--- src/rtl/uart_arb_pkg.sv ---
// Shared types and constants for the UART transmit arbiter.
// FSM state encoding and the WAIT_LOW timeout length.
package uart_arb_pkg;

  typedef enum logic [1:0] {
    IDLE      = 2'd0,
    START     = 2'd1,
    WAIT_LOW  = 2'd2,
    WAIT_HIGH = 2'd3
  } arb_state_t;

  localparam int WAIT_LOW_TIMEOUT = 4;

endpackage

--- src/rtl/uart_tx_arbiter_rr_pick.sv ---
// Combinational round-robin picker: returns the first set request at or
// after (i_last + 1) mod NUM_REQ.
module rr_pick #(
  parameter int NUM_REQ = 4
) (
  input  logic [NUM_REQ-1:0]         i_req,
  input  logic [$clog2(NUM_REQ)-1:0] i_last,
  output logic                       o_found,
  output logic [$clog2(NUM_REQ)-1:0] o_index
);

  localparam int IDX_W = $clog2(NUM_REQ);

  always_comb begin
    int                 sum;
    logic [IDX_W-1:0]   idx;
    o_found = 1'b0;
    o_index = '0;
    sum     = 0;
    idx     = '0;
    // Walk from farthest to nearest so the nearest requester overwrites last.
    for (int k = NUM_REQ; k >= 1; k--) begin
      sum = int'(i_last) + k;
      if (sum >= NUM_REQ) begin
        sum = sum - NUM_REQ;
      end
      idx = sum[IDX_W-1:0];
      if (i_req[idx]) begin
        o_found = 1'b1;
        o_index = idx;
      end
    end
  end

endmodule

--- src/rtl/uart_tx_arbiter.sv ---
// Round-robin arbiter sharing one UART transmitter among NUM_REQ cores.
// Define UART_ARB_LOCK_EN to let req_lock keep ownership across a message.
module uart_tx_arbiter
  import uart_arb_pkg::*;
#(
  parameter int NUM_REQ    = 4,
  parameter int DATA_WIDTH = 8
) (
  input  logic                          clk,
  input  logic                          rst,
  input  logic [NUM_REQ-1:0]            req,
  input  logic [NUM_REQ*DATA_WIDTH-1:0] req_byte,
  input  logic [NUM_REQ-1:0]            req_lock,
  output logic [NUM_REQ-1:0]            ack,
  output logic [$clog2(NUM_REQ)-1:0]    owner,
  output logic                          busy,
  input  logic                          tx_ready,
  output logic                          txByteStart,
  output logic [DATA_WIDTH-1:0]         byteForTx
);

  localparam int IDX_W = $clog2(NUM_REQ);
  localparam int CNT_W = $clog2(WAIT_LOW_TIMEOUT);
  localparam logic [CNT_W-1:0] CNT_LAST = CNT_W'(WAIT_LOW_TIMEOUT - 1);

  arb_state_t             r_state;
  logic [IDX_W-1:0]       r_owner;
  logic [IDX_W-1:0]       r_last;
  logic [DATA_WIDTH-1:0]  r_byte;
  logic                   r_busy;
  logic                   r_start;
  logic [NUM_REQ-1:0]     r_ack;
  logic [CNT_W-1:0]       r_wl_cnt;

  logic [NUM_REQ-1:0]     w_eligible;
  logic                   w_found;
  logic [IDX_W-1:0]       w_pick;
  logic [NUM_REQ-1:0]     w_pick_onehot;
  logic [DATA_WIDTH-1:0]  w_bytes [NUM_REQ];

  generate
    for (genvar gi = 0; gi < NUM_REQ; gi++) begin : g_slice
      assign w_bytes[gi]       = req_byte[gi*DATA_WIDTH +: DATA_WIDTH];
      assign w_pick_onehot[gi] = (w_pick == IDX_W'(gi));
    end
  endgenerate

`ifdef UART_ARB_LOCK_EN
  logic               r_lock_hold;
  logic [NUM_REQ-1:0] w_owner_onehot;

  generate
    for (genvar gi = 0; gi < NUM_REQ; gi++) begin : g_owner
      assign w_owner_onehot[gi] = (r_owner == IDX_W'(gi));
    end
  endgenerate

  // Lock is captured when a frame completes; releasing req_lock reopens
  // round-robin immediately, starting after the current owner.
  always_ff @(posedge clk) begin
    if (rst) begin
      r_lock_hold <= 1'b0;
    end else if (r_state == WAIT_HIGH && tx_ready) begin
      r_lock_hold <= req_lock[r_owner];
    end else if (r_state == WAIT_LOW && tx_ready && r_wl_cnt == CNT_LAST) begin
      r_lock_hold <= 1'b0;
    end
  end

  assign w_eligible = (r_lock_hold && req_lock[r_owner]) ? (req & w_owner_onehot) : req;
`else
  logic w_unused_lock;
  assign w_unused_lock = ^req_lock;
  assign w_eligible    = req;
`endif

  rr_pick #(
    .NUM_REQ (NUM_REQ)
  ) u_rr_pick (
    .i_req   (w_eligible),
    .i_last  (r_last),
    .o_found (w_found),
    .o_index (w_pick)
  );

  always_ff @(posedge clk) begin
    if (rst) begin
      r_state  <= IDLE;
      r_owner  <= '0;
      r_last   <= IDX_W'(NUM_REQ - 1);
      r_byte   <= '0;
      r_busy   <= 1'b0;
      r_start  <= 1'b0;
      r_ack    <= '0;
      r_wl_cnt <= '0;
    end else begin
      case (r_state)
        IDLE: begin
          if (tx_ready && w_found) begin
            r_state <= START;
            r_owner <= w_pick;
            r_last  <= w_pick;
            r_byte  <= w_bytes[w_pick];
            r_busy  <= 1'b1;
            r_start <= 1'b1;
            r_ack   <= w_pick_onehot;
          end
        end
        START: begin
          r_start  <= 1'b0;
          r_ack    <= '0;
          r_wl_cnt <= '0;
          r_state  <= WAIT_LOW;
        end
        WAIT_LOW: begin
          // A UART that never drops ready is assumed to have already finished.
          if (!tx_ready) begin
            r_state <= WAIT_HIGH;
          end else if (r_wl_cnt == CNT_LAST) begin
            r_state <= IDLE;
            r_busy  <= 1'b0;
          end else begin
            r_wl_cnt <= r_wl_cnt + 1'b1;
          end
        end
        WAIT_HIGH: begin
          if (tx_ready) begin
            r_state <= IDLE;
            r_busy  <= 1'b0;
          end
        end
        default: r_state <= IDLE;
      endcase
    end
  end

  assign ack         = r_ack;
  assign owner       = r_owner;
  assign busy        = r_busy;
  assign txByteStart = r_start;
  assign byteForTx   = r_byte;

endmodule

--- config.mk ---
export PLATFORM = ihp-sg13g2
export DESIGN_NAME = uart_tx_arbiter
export DESIGN_NICKNAME = d
export VERILOG_FILES = /design/src/rtl/uart_arb_pkg.sv /design/src/rtl/uart_tx_arbiter_rr_pick.sv /design/src/rtl/uart_tx_arbiter.sv
export SDC_FILE = /design/constraint.sdc
export NUM_CORES = 1
export LEC_CHECK = 0
export BUFFER_PORTS_ARGS = -buffer_cell sg13g2_buf_1
export CORE_MARGIN = 30
export CORE_UTILIZATION = 50
export CTS_CLUSTER_DIAMETER = 60
export DETAILED_ROUTE_END_ITERATION = 6
export HOLD_SLACK_MARGIN = 0.08
export PLACE_DENSITY = 0.93
export SYNTH_ARGS = -nofsm -noshare
export SYNTH_HDL_FRONTEND = slang
export SYNTH_HIERARCHICAL = 1
export SYNTH_SLANG_ARGS = --single-unit
--- constraint.sdc ---
create_clock -name clk -period 1.7 [get_ports clk]
set_input_delay 0.17 -clock clk [delete_from_list [all_inputs] [get_ports clk]]
set_output_delay 0.17 -clock clk [all_outputs]
set_load 0.02 [all_outputs]
* After elaboration in Yosys (flattened, before gate mapping)
Index checks and enable logic that the tools add are counted.
** Word-level totals
- Output and inout port bits :: 16
- Flip-flop bits (word level) :: 22
** Operators by class
- Order comparisons :: 9
- Bitwise logic cells :: 1
- Multiplexer cells :: 39
- Reduce and logical (&&, ||, !) cells :: 11
- Equal/unequal tests :: 13
- $add $sub $neg :: 9
** Operator list (number)
- 2-bit 2-to-1 mux :: 14
- 8-bit binary-select mux with 2-bit select :: 1
- 8-bit 2-to-1 mux :: 2
- 3-bit greater-or-equal comparator (second input constant) :: 4
- 2-bit by 3-bit less-than comparator with 1-bit output (second input constant) :: 4
- 1-bit 2-to-1 mux :: 12
- 2-bit == test (second input constant) :: 5
- 2-bit inequality test (second input constant) :: 5
- 1-bit binary-select mux with 2-bit select :: 4
- 2-bit case mux with 4 select lines :: 1
- 4-bit case mux with 2 select lines :: 1
- 2-bit by 1-bit subtractor with 2-bit output (second input constant) :: 4
- 2-bit by 2-bit adder with 3-bit output (second input constant) :: 2
- 3-bit AND reduction :: 2
- 5-bit AND reduction :: 1
- 2-bit by 3-bit adder with 4-bit output (second input constant) :: 1
- 2-bit by 1-bit == test with 1-bit output (second input constant) :: 2
- 4-bit by 3-bit greater-or-equal comparator with 1-bit output (second input constant) :: 1
- 2-bit zero test :: 2
- 4-bit 2-to-1 mux :: 1
- 2-bit case mux with 2 select lines :: 1
- 2-bit AND reduction :: 2
- 2-bit nonzero test :: 2
- 2-bit by 1-bit adder with 3-bit output (second input constant) :: 1
- other kinds (7) :: 7

* Longest topological paths before layout
Gate-level depths: netlist (run 1).
- Depth after elaboration :: 13
- Gate-level depth with buffers :: 7
- Mapped depth without buffers :: 6

* Cells and area by module
Netlist (run 1), hierarchy kept.
** Modules (own cells, without submodules)
- uart_tx_arbiter :: cells an instance 115, instances 1, area an instance 2297.0 um^2
- rr_pick :: cells an instance 15, instances 1, area an instance 141.5 um^2

* Worst setup path before layout (run 1)
Ideal clock, no wire load.
- Kind :: register -> register
- Start point :: register r_last[1]
- End point :: register r_byte[4] (netlist: byteForTx[4])
- Data arrival time :: 1147 ps
- Period minus slack after synthesis :: 1273 ps
- Buffers on the path :: 1
- Path slack :: 427 ps
- Cell stages (with the launch flop) :: 8
- Path through :: dfrbpq_1 > nand2b_1 > a21oi_1 > o21ai_1 > buf_16 > mux4_1 > nand3_1 > a21oi_1
** On the way
- Cells in the longest elaborated chain, start to end :: 13
- Elaborated cells on any way between the ends :: 38
- Those cells by class :: 8 x add/sub; 4 x order compare; 23 x mux; 1 x bitwise; 2 x reduce/logical
** Ends and longest elaborated chain
- from (decl) :: line uart_tx_arbiter.sv:28 : logic [IDX_W-1:0] r_last;
- from (signal assigned) :: line uart_tx_arbiter.sv:90 : r_last <= IDX_W'(NUM_REQ - 1);
- from (signal assigned) :: line uart_tx_arbiter.sv:102 : r_last <= w_pick;
- 2-bit by 3-bit adder with 4-bit output :: line uart_tx_arbiter_rr_pick.sv:23 : sum = int'(i_last) + k;
- 4-bit by 3-bit greater-or-equal comparator with 1-bit output / 2-bit by 1-bit subtractor with 2-bit output (equally long branches) :: line uart_tx_arbiter_rr_pick.sv:24, uart_tx_arbiter_rr_pick.sv:25
- 2-bit 2-to-1 mux :: line uart_tx_arbiter_rr_pick.sv:24 : if (sum >= NUM_REQ) begin
- 1-bit binary-select mux with 2-bit select :: line uart_tx_arbiter_rr_pick.sv:28 : if (i_req[idx]) begin
- 1-bit 2-to-1 mux (not written as such) :: line uart_tx_arbiter_rr_pick.sv:28
- 2-bit 2-to-1 mux (3 in a row) :: line uart_tx_arbiter_rr_pick.sv:28
- 2-bit 2-to-1 mux * :: line uart_tx_arbiter_rr_pick.sv:28
- via w_pick[0] :: line uart_tx_arbiter.sv:37 : logic [IDX_W-1:0] w_pick;
- 2-bit NOT with 3-bit output (not written as such) * :: line uart_tx_arbiter.sv:103 : r_byte <= w_bytes[w_pick];
- 8-bit binary-select mux with 2-bit select * :: line uart_tx_arbiter.sv:103
- 8-bit 2-to-1 mux (not written as such) * (2 in a row) :: line uart_tx_arbiter.sv:103
- to (signal assigned) :: line uart_tx_arbiter.sv:103
- to (decl) :: line uart_tx_arbiter.sv:29 : logic [DATA_WIDTH-1:0] r_byte;
The timed path passes the listed nets; every way through them passes the cells marked *. The select of a mux whose other input is x is not followed.
A chain may end at the register's enable or synchronous reset.

* Worst setup path after layout (run 1)
- Start point :: register r_last[1]
- End point :: register r_byte[5] (netlist: byteForTx[5])
The elaborated chain is that of the path after synthesis.

==> results of run 1 <==
-- cell usage in the layout (no fill, tap or decap), drive strengths merged, types with 2 or more instances in the layout --
master / count
inv: 7
nor2b: 2
dfrbpq: 22
tiehi: 22
nand2b: 2
buf: 74
nor2: 4
nand3: 10
nand4: 4
o21ai: 20
and2: 2
a21oi: 26
nand2: 5
mux4: 8
nand3b: 2
-- worst paths after layout --
check	start	end	slack [ns]	cells past startpoint
hold reg to reg	ack[0]	ack[0]	0.31	2
setup reg to reg	r_last[1]	byteForTx[5]	0.40	8
hold / removal	rst	r_wl_cnt[1]	0.11	2
setup / recovery	r_last[1]	byteForTx[5]	0.40	8
-- power by group --
group          internal (W)  total, W  switching [W]
registers          0.000745  0.000762      0.0000173
logic              0.000118  0.000255       0.000136
clock network     0.0000625  0.000176       0.000114
-- stage by stage --
stage	cell area, um^2	utilization, %	hold slack, ns
floorplan	2591	-	0.2300
global placement	2869	61.00	0.2928
detailed placement	2869	61.00	0.2980
CTS	2925	62.19	0.1025
global route	2925	62.19	0.09577
finish	2925	62.19	0.1110
-- flip-flops by register name, indices dropped and copies added, names as in the netlist --
name and flops:
byteForTx 8, ack 4, owner 2, r_last 2
r_state 2, r_wl_cnt 2, busy 1, txByteStart 1
-- Yosys cell counts --
library cell,count,area (um^2)
mux4_1,8,304.8
nand3b_1,2,25.40
tiehi,1,7.258
nor4_1,1,10.89
nor3_1,1,9.072
nand2_1,5,36.29
nor2_2,1,10.89
or4_1,1,14.52
buf_16,3,136.1
o21ai_1,20,181.4
buf_8,2,47.17
mux2_1,1,18.14
nand2b_1,2,18.14
buf_4,2,29.03
nor2b_1,2,18.14
dfrbpq_1,22,1078
a21oi_1,26,235.9
buf_1,2,14.52
nand4_1,4,43.55
nand3_1,10,90.72
and2_1,2,18.14
or2_1,1,9.072
and3_1,1,12.70
nor2_1,3,21.77
inv_1,5,27.22
a22oi_1,1,10.85
buf_2,1,9.072
-- area by class of cell --
type                            count  area, um^2
Tie cell                           22       159.7
Sequential cell                    22        1078
Clock inverter                      2       10.89
Timing Repair Buffer               69       513.5
Fill cell                         256        1778
Clock buffer                        5       45.36
Multi-Input combinational cell     92        1090
Inverter                            5       27.22
-- cells by family (layout without fill, tap and decap cells) --
family	Yosys count	in the layout	share of synthesized area, %
and+or+nand+nor	36	36	13.91
other	1	22	0.2976
muxes	9	9	13.24
DFF	22	22	44.20
AOI/OAI and AO/OA	47	47	17.56
buffers and inverters	15	81	10.79
-- layer usage --
metal / vias up / track usage [%] / wire length, um
Metal5: - / 0 / 0
Metal4: 0 / 0 / 238
Metal3: 43 / 6.834 / 2373
Metal2: 514 / 11.80 / 3053
Metal1: 655 / - / -
==> summary.txt, run 1 <==
Outcome
  • Status: finished clean

Floorplan
  • Top Ports: 59
  • DIE AREA: 16,860 um^2
  • TAP cells: 0
  • Initial Utilization: about half
  • FP Rows: 18
  • Core area: 4703 um^2
  • Die width: 129.8 um
  • Die height: 129.8 um

Clock network
  • Clk buf depth: 2
  • Clock slew at reported path FFs: ~0.07 ns
  • Inserted Clock Buffers: 5
  • Number of H-tree levels: 2
  • Hold-fix buffers, CTS: 0
  • Post-CTS Setup Inserts: 0
  • CTS tree: done
  • Worst-Skew Late Latency: 0.20 ns
  • CTS root buffer: buf_2
  • CTS sink cnt: 22
  • Post-CTS resize count: 0

GRT
  • Global-route wire length before repair: 8.395 mm
  • Initial antenna violation count: 0
  • Maximum number of pins on one net before global-route repair: 9
  • Tot GR Track Use: 4.517%
  • Vias in the first global route: 1,240
  • GRT overflow: 0

Worst setup path
  • Slowest CP cell: dfrbpq_1
  • Critical path buffer and inverter count: 2
  • CP top delay family: multiplexers
  • Critical path startpoint category: flop
  • Most used cell, CP: buf_2
  • Worst EP required: 1.78 ns
  • CP endpoint kind: flop
  • WS Path Type: flop to flop
  • Largest fanout on the critical path: 8
  • Critical Path AT: roughly 1.4 ns
  • Worst path max stage delay: 0.26 ns
  • Critical path, cell by cell: mux2_1, a22oi_1, o21ai_1, buf_2, buf_2, mux4_1, nand3_1, a21oi_1

STA
  • Final Hold Vio Count: 0
  • Slew @ Worst Pin: between 0.2 and 0.25 ns
  • Slew HR: 90.84%
  • Final period utilization: between 70% and 80%
  • Number of setup violations in the final report: 0
  • Min Tclk post-route: 1.298 ns
  • RSZ-0062 raised after global routing: false
  • Sum Neg Setup Slack: 0 ns
  • Layout Skew: 0.006571 ns
  • Max-fanout violation count: 0
  • Maximum clock rate: 0.7701 GHz
  • Min setup slack post-route: 0.4015 ns
  • Final-report max-slew violation count: 0

Yosys
  • Synthesized area: 2439 um^2
  • Yosys warnings: 4
  • Synth Area per Inst: around 19 um^2
  • Count of cell types in the netlist: 27
  • Register area share after synthesis: 44.20%
  • Yosys reg bits: 22
  • Post-Syn Instances: 130

Detailed routing
  • 1st-iter DRT viols: 67
  • Vias/cell: 5.585
  • DR WL/cell: 26.11 um
  • Post-route antenna net violation count: 0
  • # DRC: 0
  • DRT Pass-1 Iters: 4
  • Via count: about 1,200
  • Total Wirelength: 5.665 mm

Finish
  • Layout cell share with drive strength beyond 1: 4.608%
  • Layout Area Growth over Synthesis: 19.94%
  • Final Non-Filler Cells: 217
  • Fin nets: 260
  • # diodes: 0

Placement
  • DP Cell Count: 210
  • Final RePlAce weighted congestion: 0.5363
  • DP Worst Slack: 0.3822 ns
  • # port buffers: 54
  • Dpl hpwl: between 4 and 5 mm

Power
  • Leakage power: 122.5 nW
  • Power density over the cells: around 410 nW/um^2
  • Peak supply drop: ~2.0 mV
  • Pwr Total: approximately 0.0012 W

Run
  • MaxCap Viol Count: 0

Worst hold path
  • Hold WC Path Type: input port to flop
Power figures use the tool's default switching activity.
==> run 2: changes to the inputs <==
==> constraint.sdc (replaced) <==
create_clock -name clk -period 1.2 [get_ports clk]
set_input_delay 0.12 -clock clk [delete_from_list [all_inputs] [get_ports clk]]
set_output_delay 0.12 -clock clk [all_outputs]
set_load 0.02 [all_outputs]
==> run 2 against run 1 <==
  * The flow now finishes with violations (negative setup slack)
  * Routed wire length is 1.7% higher
  * Combinational power increased by 53%
  * Clock-buffer cell count increased by 1
  * Clock skew barely moved
  * First-iteration DRC count grew 19%
  * Largest power group unchanged
==> summary.txt, run 2 (synthesis gave the netlist of run 1 again) <==
Finish
  • Area occupied by multi-input gates: 1096 um^2
  • Most frequent cells in the layout: 70 x buf_1, 25 x a21oi_1, 22 x tiehi
  • Fin nets: 267
  • Layout cell share with drive strength beyond 1: 6.667%
  • Max reg flops: 8
  • Register area: 1080 um^2
  • Layout Area Growth over Synthesis: 24.03%
  • Number of fill cells: 244
  • # diodes: 0
  • Core Util, Final: 64.31%
  • Final Non-Filler Cells: between 200 and 250
  • Commonest non-fill, non-tap cell in the layout: buf_1
  • Design Area, Final: 3025 um^2

Worst setup path
  • Slowest CP cell: dfrbpq_2
  • CP top delay family: multiplexers
  • Worst EP required: 1.27 ns
  • CP endpoint kind: flop
  • Critical path startpoint category: flop
  • R2R Setup Slk: -0.002 ns
  • FF-to-FF Start: r_last[1]
  • WS Path Type: flop to flop
  • Critical path, cell by cell: mux2_1, a22oi_1, o21ai_1, buf_2, mux4_1, nand3_1, a21oi_1
  • Critical Path AT: ~1.3 ns
  • Largest fanout on the critical path: 6
  • Worst path max stage delay: 0.23 ns
  • RR Endpoint: byteForTx[2]
  • Worst R2R Path Depth: 7
  • Critical path buffer and inverter count: 1

STA
  • Layout Skew: ~0.007 ns
  • Slew HR: 90.96%
  • Slew @ Worst Pin: between 0.2 and 0.25 ns
  • Min setup slack post-route: -0.001950 ns
  • Max-fanout violation count: 0
  • Final-report max-slew violation count: 0
  • Final Hold Vio Count: 0
  • Maximum clock rate: 0.8320 GHz
  • RSZ-0062 raised after global routing: true
  • Number of setup violations in the final report: 1
  • Final period utilization: 100.2%
  • Min Tclk post-route: 1.202 ns

Detailed routing
  • Metal2 wire length: 3.385 mm
  • DR WL/cell: 25.60 um
  • Total Wirelength: 5.761 mm
  • Via count: between 1,000 and 1,500
  • Routed length on Metal4: 146 um
  • Vias/cell: 5.578
  • Wire length on Metal3: 2.228 mm
  • DR top layer: Metal4
  • 1st-iter DRT viols: 80
  • DRT Pass-1 Iters: 4
  • # DRC: 0
  • Post-route antenna net violation count: 0

Clock network
  • Number of H-tree levels: 2
  • Worst-Skew Late Latency: ~0.2 ns
  • Clock slew at reported path FFs: 0.07 ns
  • CTS root buffer: buf_2
  • CTS tree: done
  • Hold-fix buffers, CTS: 0
  • Inserted Clock Buffers: 5
  • Clk buf depth: 2
  • CTS sink cnt: 22

GRT
  • Vias in the first global route: 1,200
  • Global-route wire length before repair: 8.388 mm
  • GRT overflow: 0
  • Initial antenna violation count: 0
  • Maximum number of pins on one net before global-route repair: 9
  • Tot GR Track Use: 4.442%

Power
  • Clock network power share: roughly 15%
  • Peak supply drop: 3.761 mV
  • Flop pwr share: 62.8%
  • Pwr Total: 0.001723 W
  • Comb pwr share: 22.7%
  • Leakage power: approximately 120 nW
  • Fraction of power spent switching nets: 22.10%
  • P_sw: between 0.0003 and 0.0004 W
  • Internal Pwr Total: ~0.0013 W
  • Power density over the cells: approximately 570 nW/um^2

Floorplan
  • Top Ports: around 60
  • Core area: 4703 um^2
  • DIE AREA: roughly 17,000 um^2
  • Die width: approximately 130 um
  • Initial Utilization: 51.85%
  • FP Rows: 18
  • TAP cells: 0
  • Die height: 129.8 um

Outcome
  • Status: finished, violations left
  • Violated checks: negative setup slack

Worst hold path
  • Worst Hold Depth: 2
  • Worst Hold End: byteForTx[1]
  • Worst Hold Launch: rst
  • Hold WC Path Type: input port to flop

Placement
  • DP Cell Count: 209
  • # port buffers: 54
  • Dpl hpwl: around 4.8 mm
  • Final RePlAce weighted congestion: 0.5489
  • Area after DPL: just under 3000 um^2

Run
  • MaxCap Viol Count: 0
==> run 2: how the worst max path moves through the flow <==
stage	start	endpoint	slack, ns	cells past startpoint
after floorplan	r_last[1]	byteForTx[6]	-0.04	7
final	r_last[1]	byteForTx[2]	-0.002	7
after global placement	req[3]	byteForTx[1]	0.04	8
after detailed placement	req[3]	byteForTx[6]	-0.005	8
after global routing	r_last[1]	byteForTx[2]	-0.06	7
after CTS	r_last[1]	byteForTx[2]	0.01	7
==> run 2: layer usage <==
| metal | vias up | track usage [%] |
|---|---|---|
| Metal4 | 0 | 0 |
| Metal3 | 43 | 6.341 |
| Metal5 | - | 0 |
| Metal2 | 541 | 12.09 |
| Metal1 | 671 | - |
==> run 2: through the flow <==
step / setup slack (ns) / setup TNS [ns] / hold WS [ns]
2_1_floorplan: -0.03782 / -0.07564 / 0.1800
3_3_place_gp: 0.04073 / 0 / 0.2943
3_5_place_dp: -0.004910 / -0.004910 / 0.2996
4_1_cts: 0.01308 / 0 / 0.1561
5_1_grt: -0.05668 / -0.2222 / 0.1570
6_report: -0.001950 / -0.001950 / 0.1631
==> run 2: repair_timing <==
action,CTS,global route
setup endpoints to repair,3,8
setup buffers,1,7
gates resized for setup,1,2
==> run 2: power by group through the flow <==
| stage | logic [W] | registers (W) | clock network [W] |
|---|---|---|---|
| 2_1_floorplan | 0.000281 | 0.00112 | 0 |
| 3_3_place_gp | 0.000358 | 0.00110 | 0 |
| 3_5_place_dp | 0.000371 | 0.00110 | 0 |
| 4_1_cts | 0.000375 | 0.00108 | 0.000258 |
| 5_1_grt | 0.000422 | 0.00108 | 0.000283 |
| 6_report | 0.000391 | 0.00108 | 0.000251 |
==> run 2: layout make-up <==
type,count,share of cell area (%)
clock inverters,2,0.3599
inverters,5,0.8998
flip-flops and latches,22,35.69
tie cells,22,5.279
repair buffers,76,19.80
multi-input cells,92,36.23
clock buffers,6,1.740
==> run 2: worst register-to-register path, stage by stage, from the launching register on <==
cell	delay, ns
dfrbpq_2	0.23
mux2_1	0.17
a22oi_1	0.09
o21ai_1	0.09
buf_2	0.12
mux4_1	0.21
nand3_1	0.09
a21oi_1	0.08
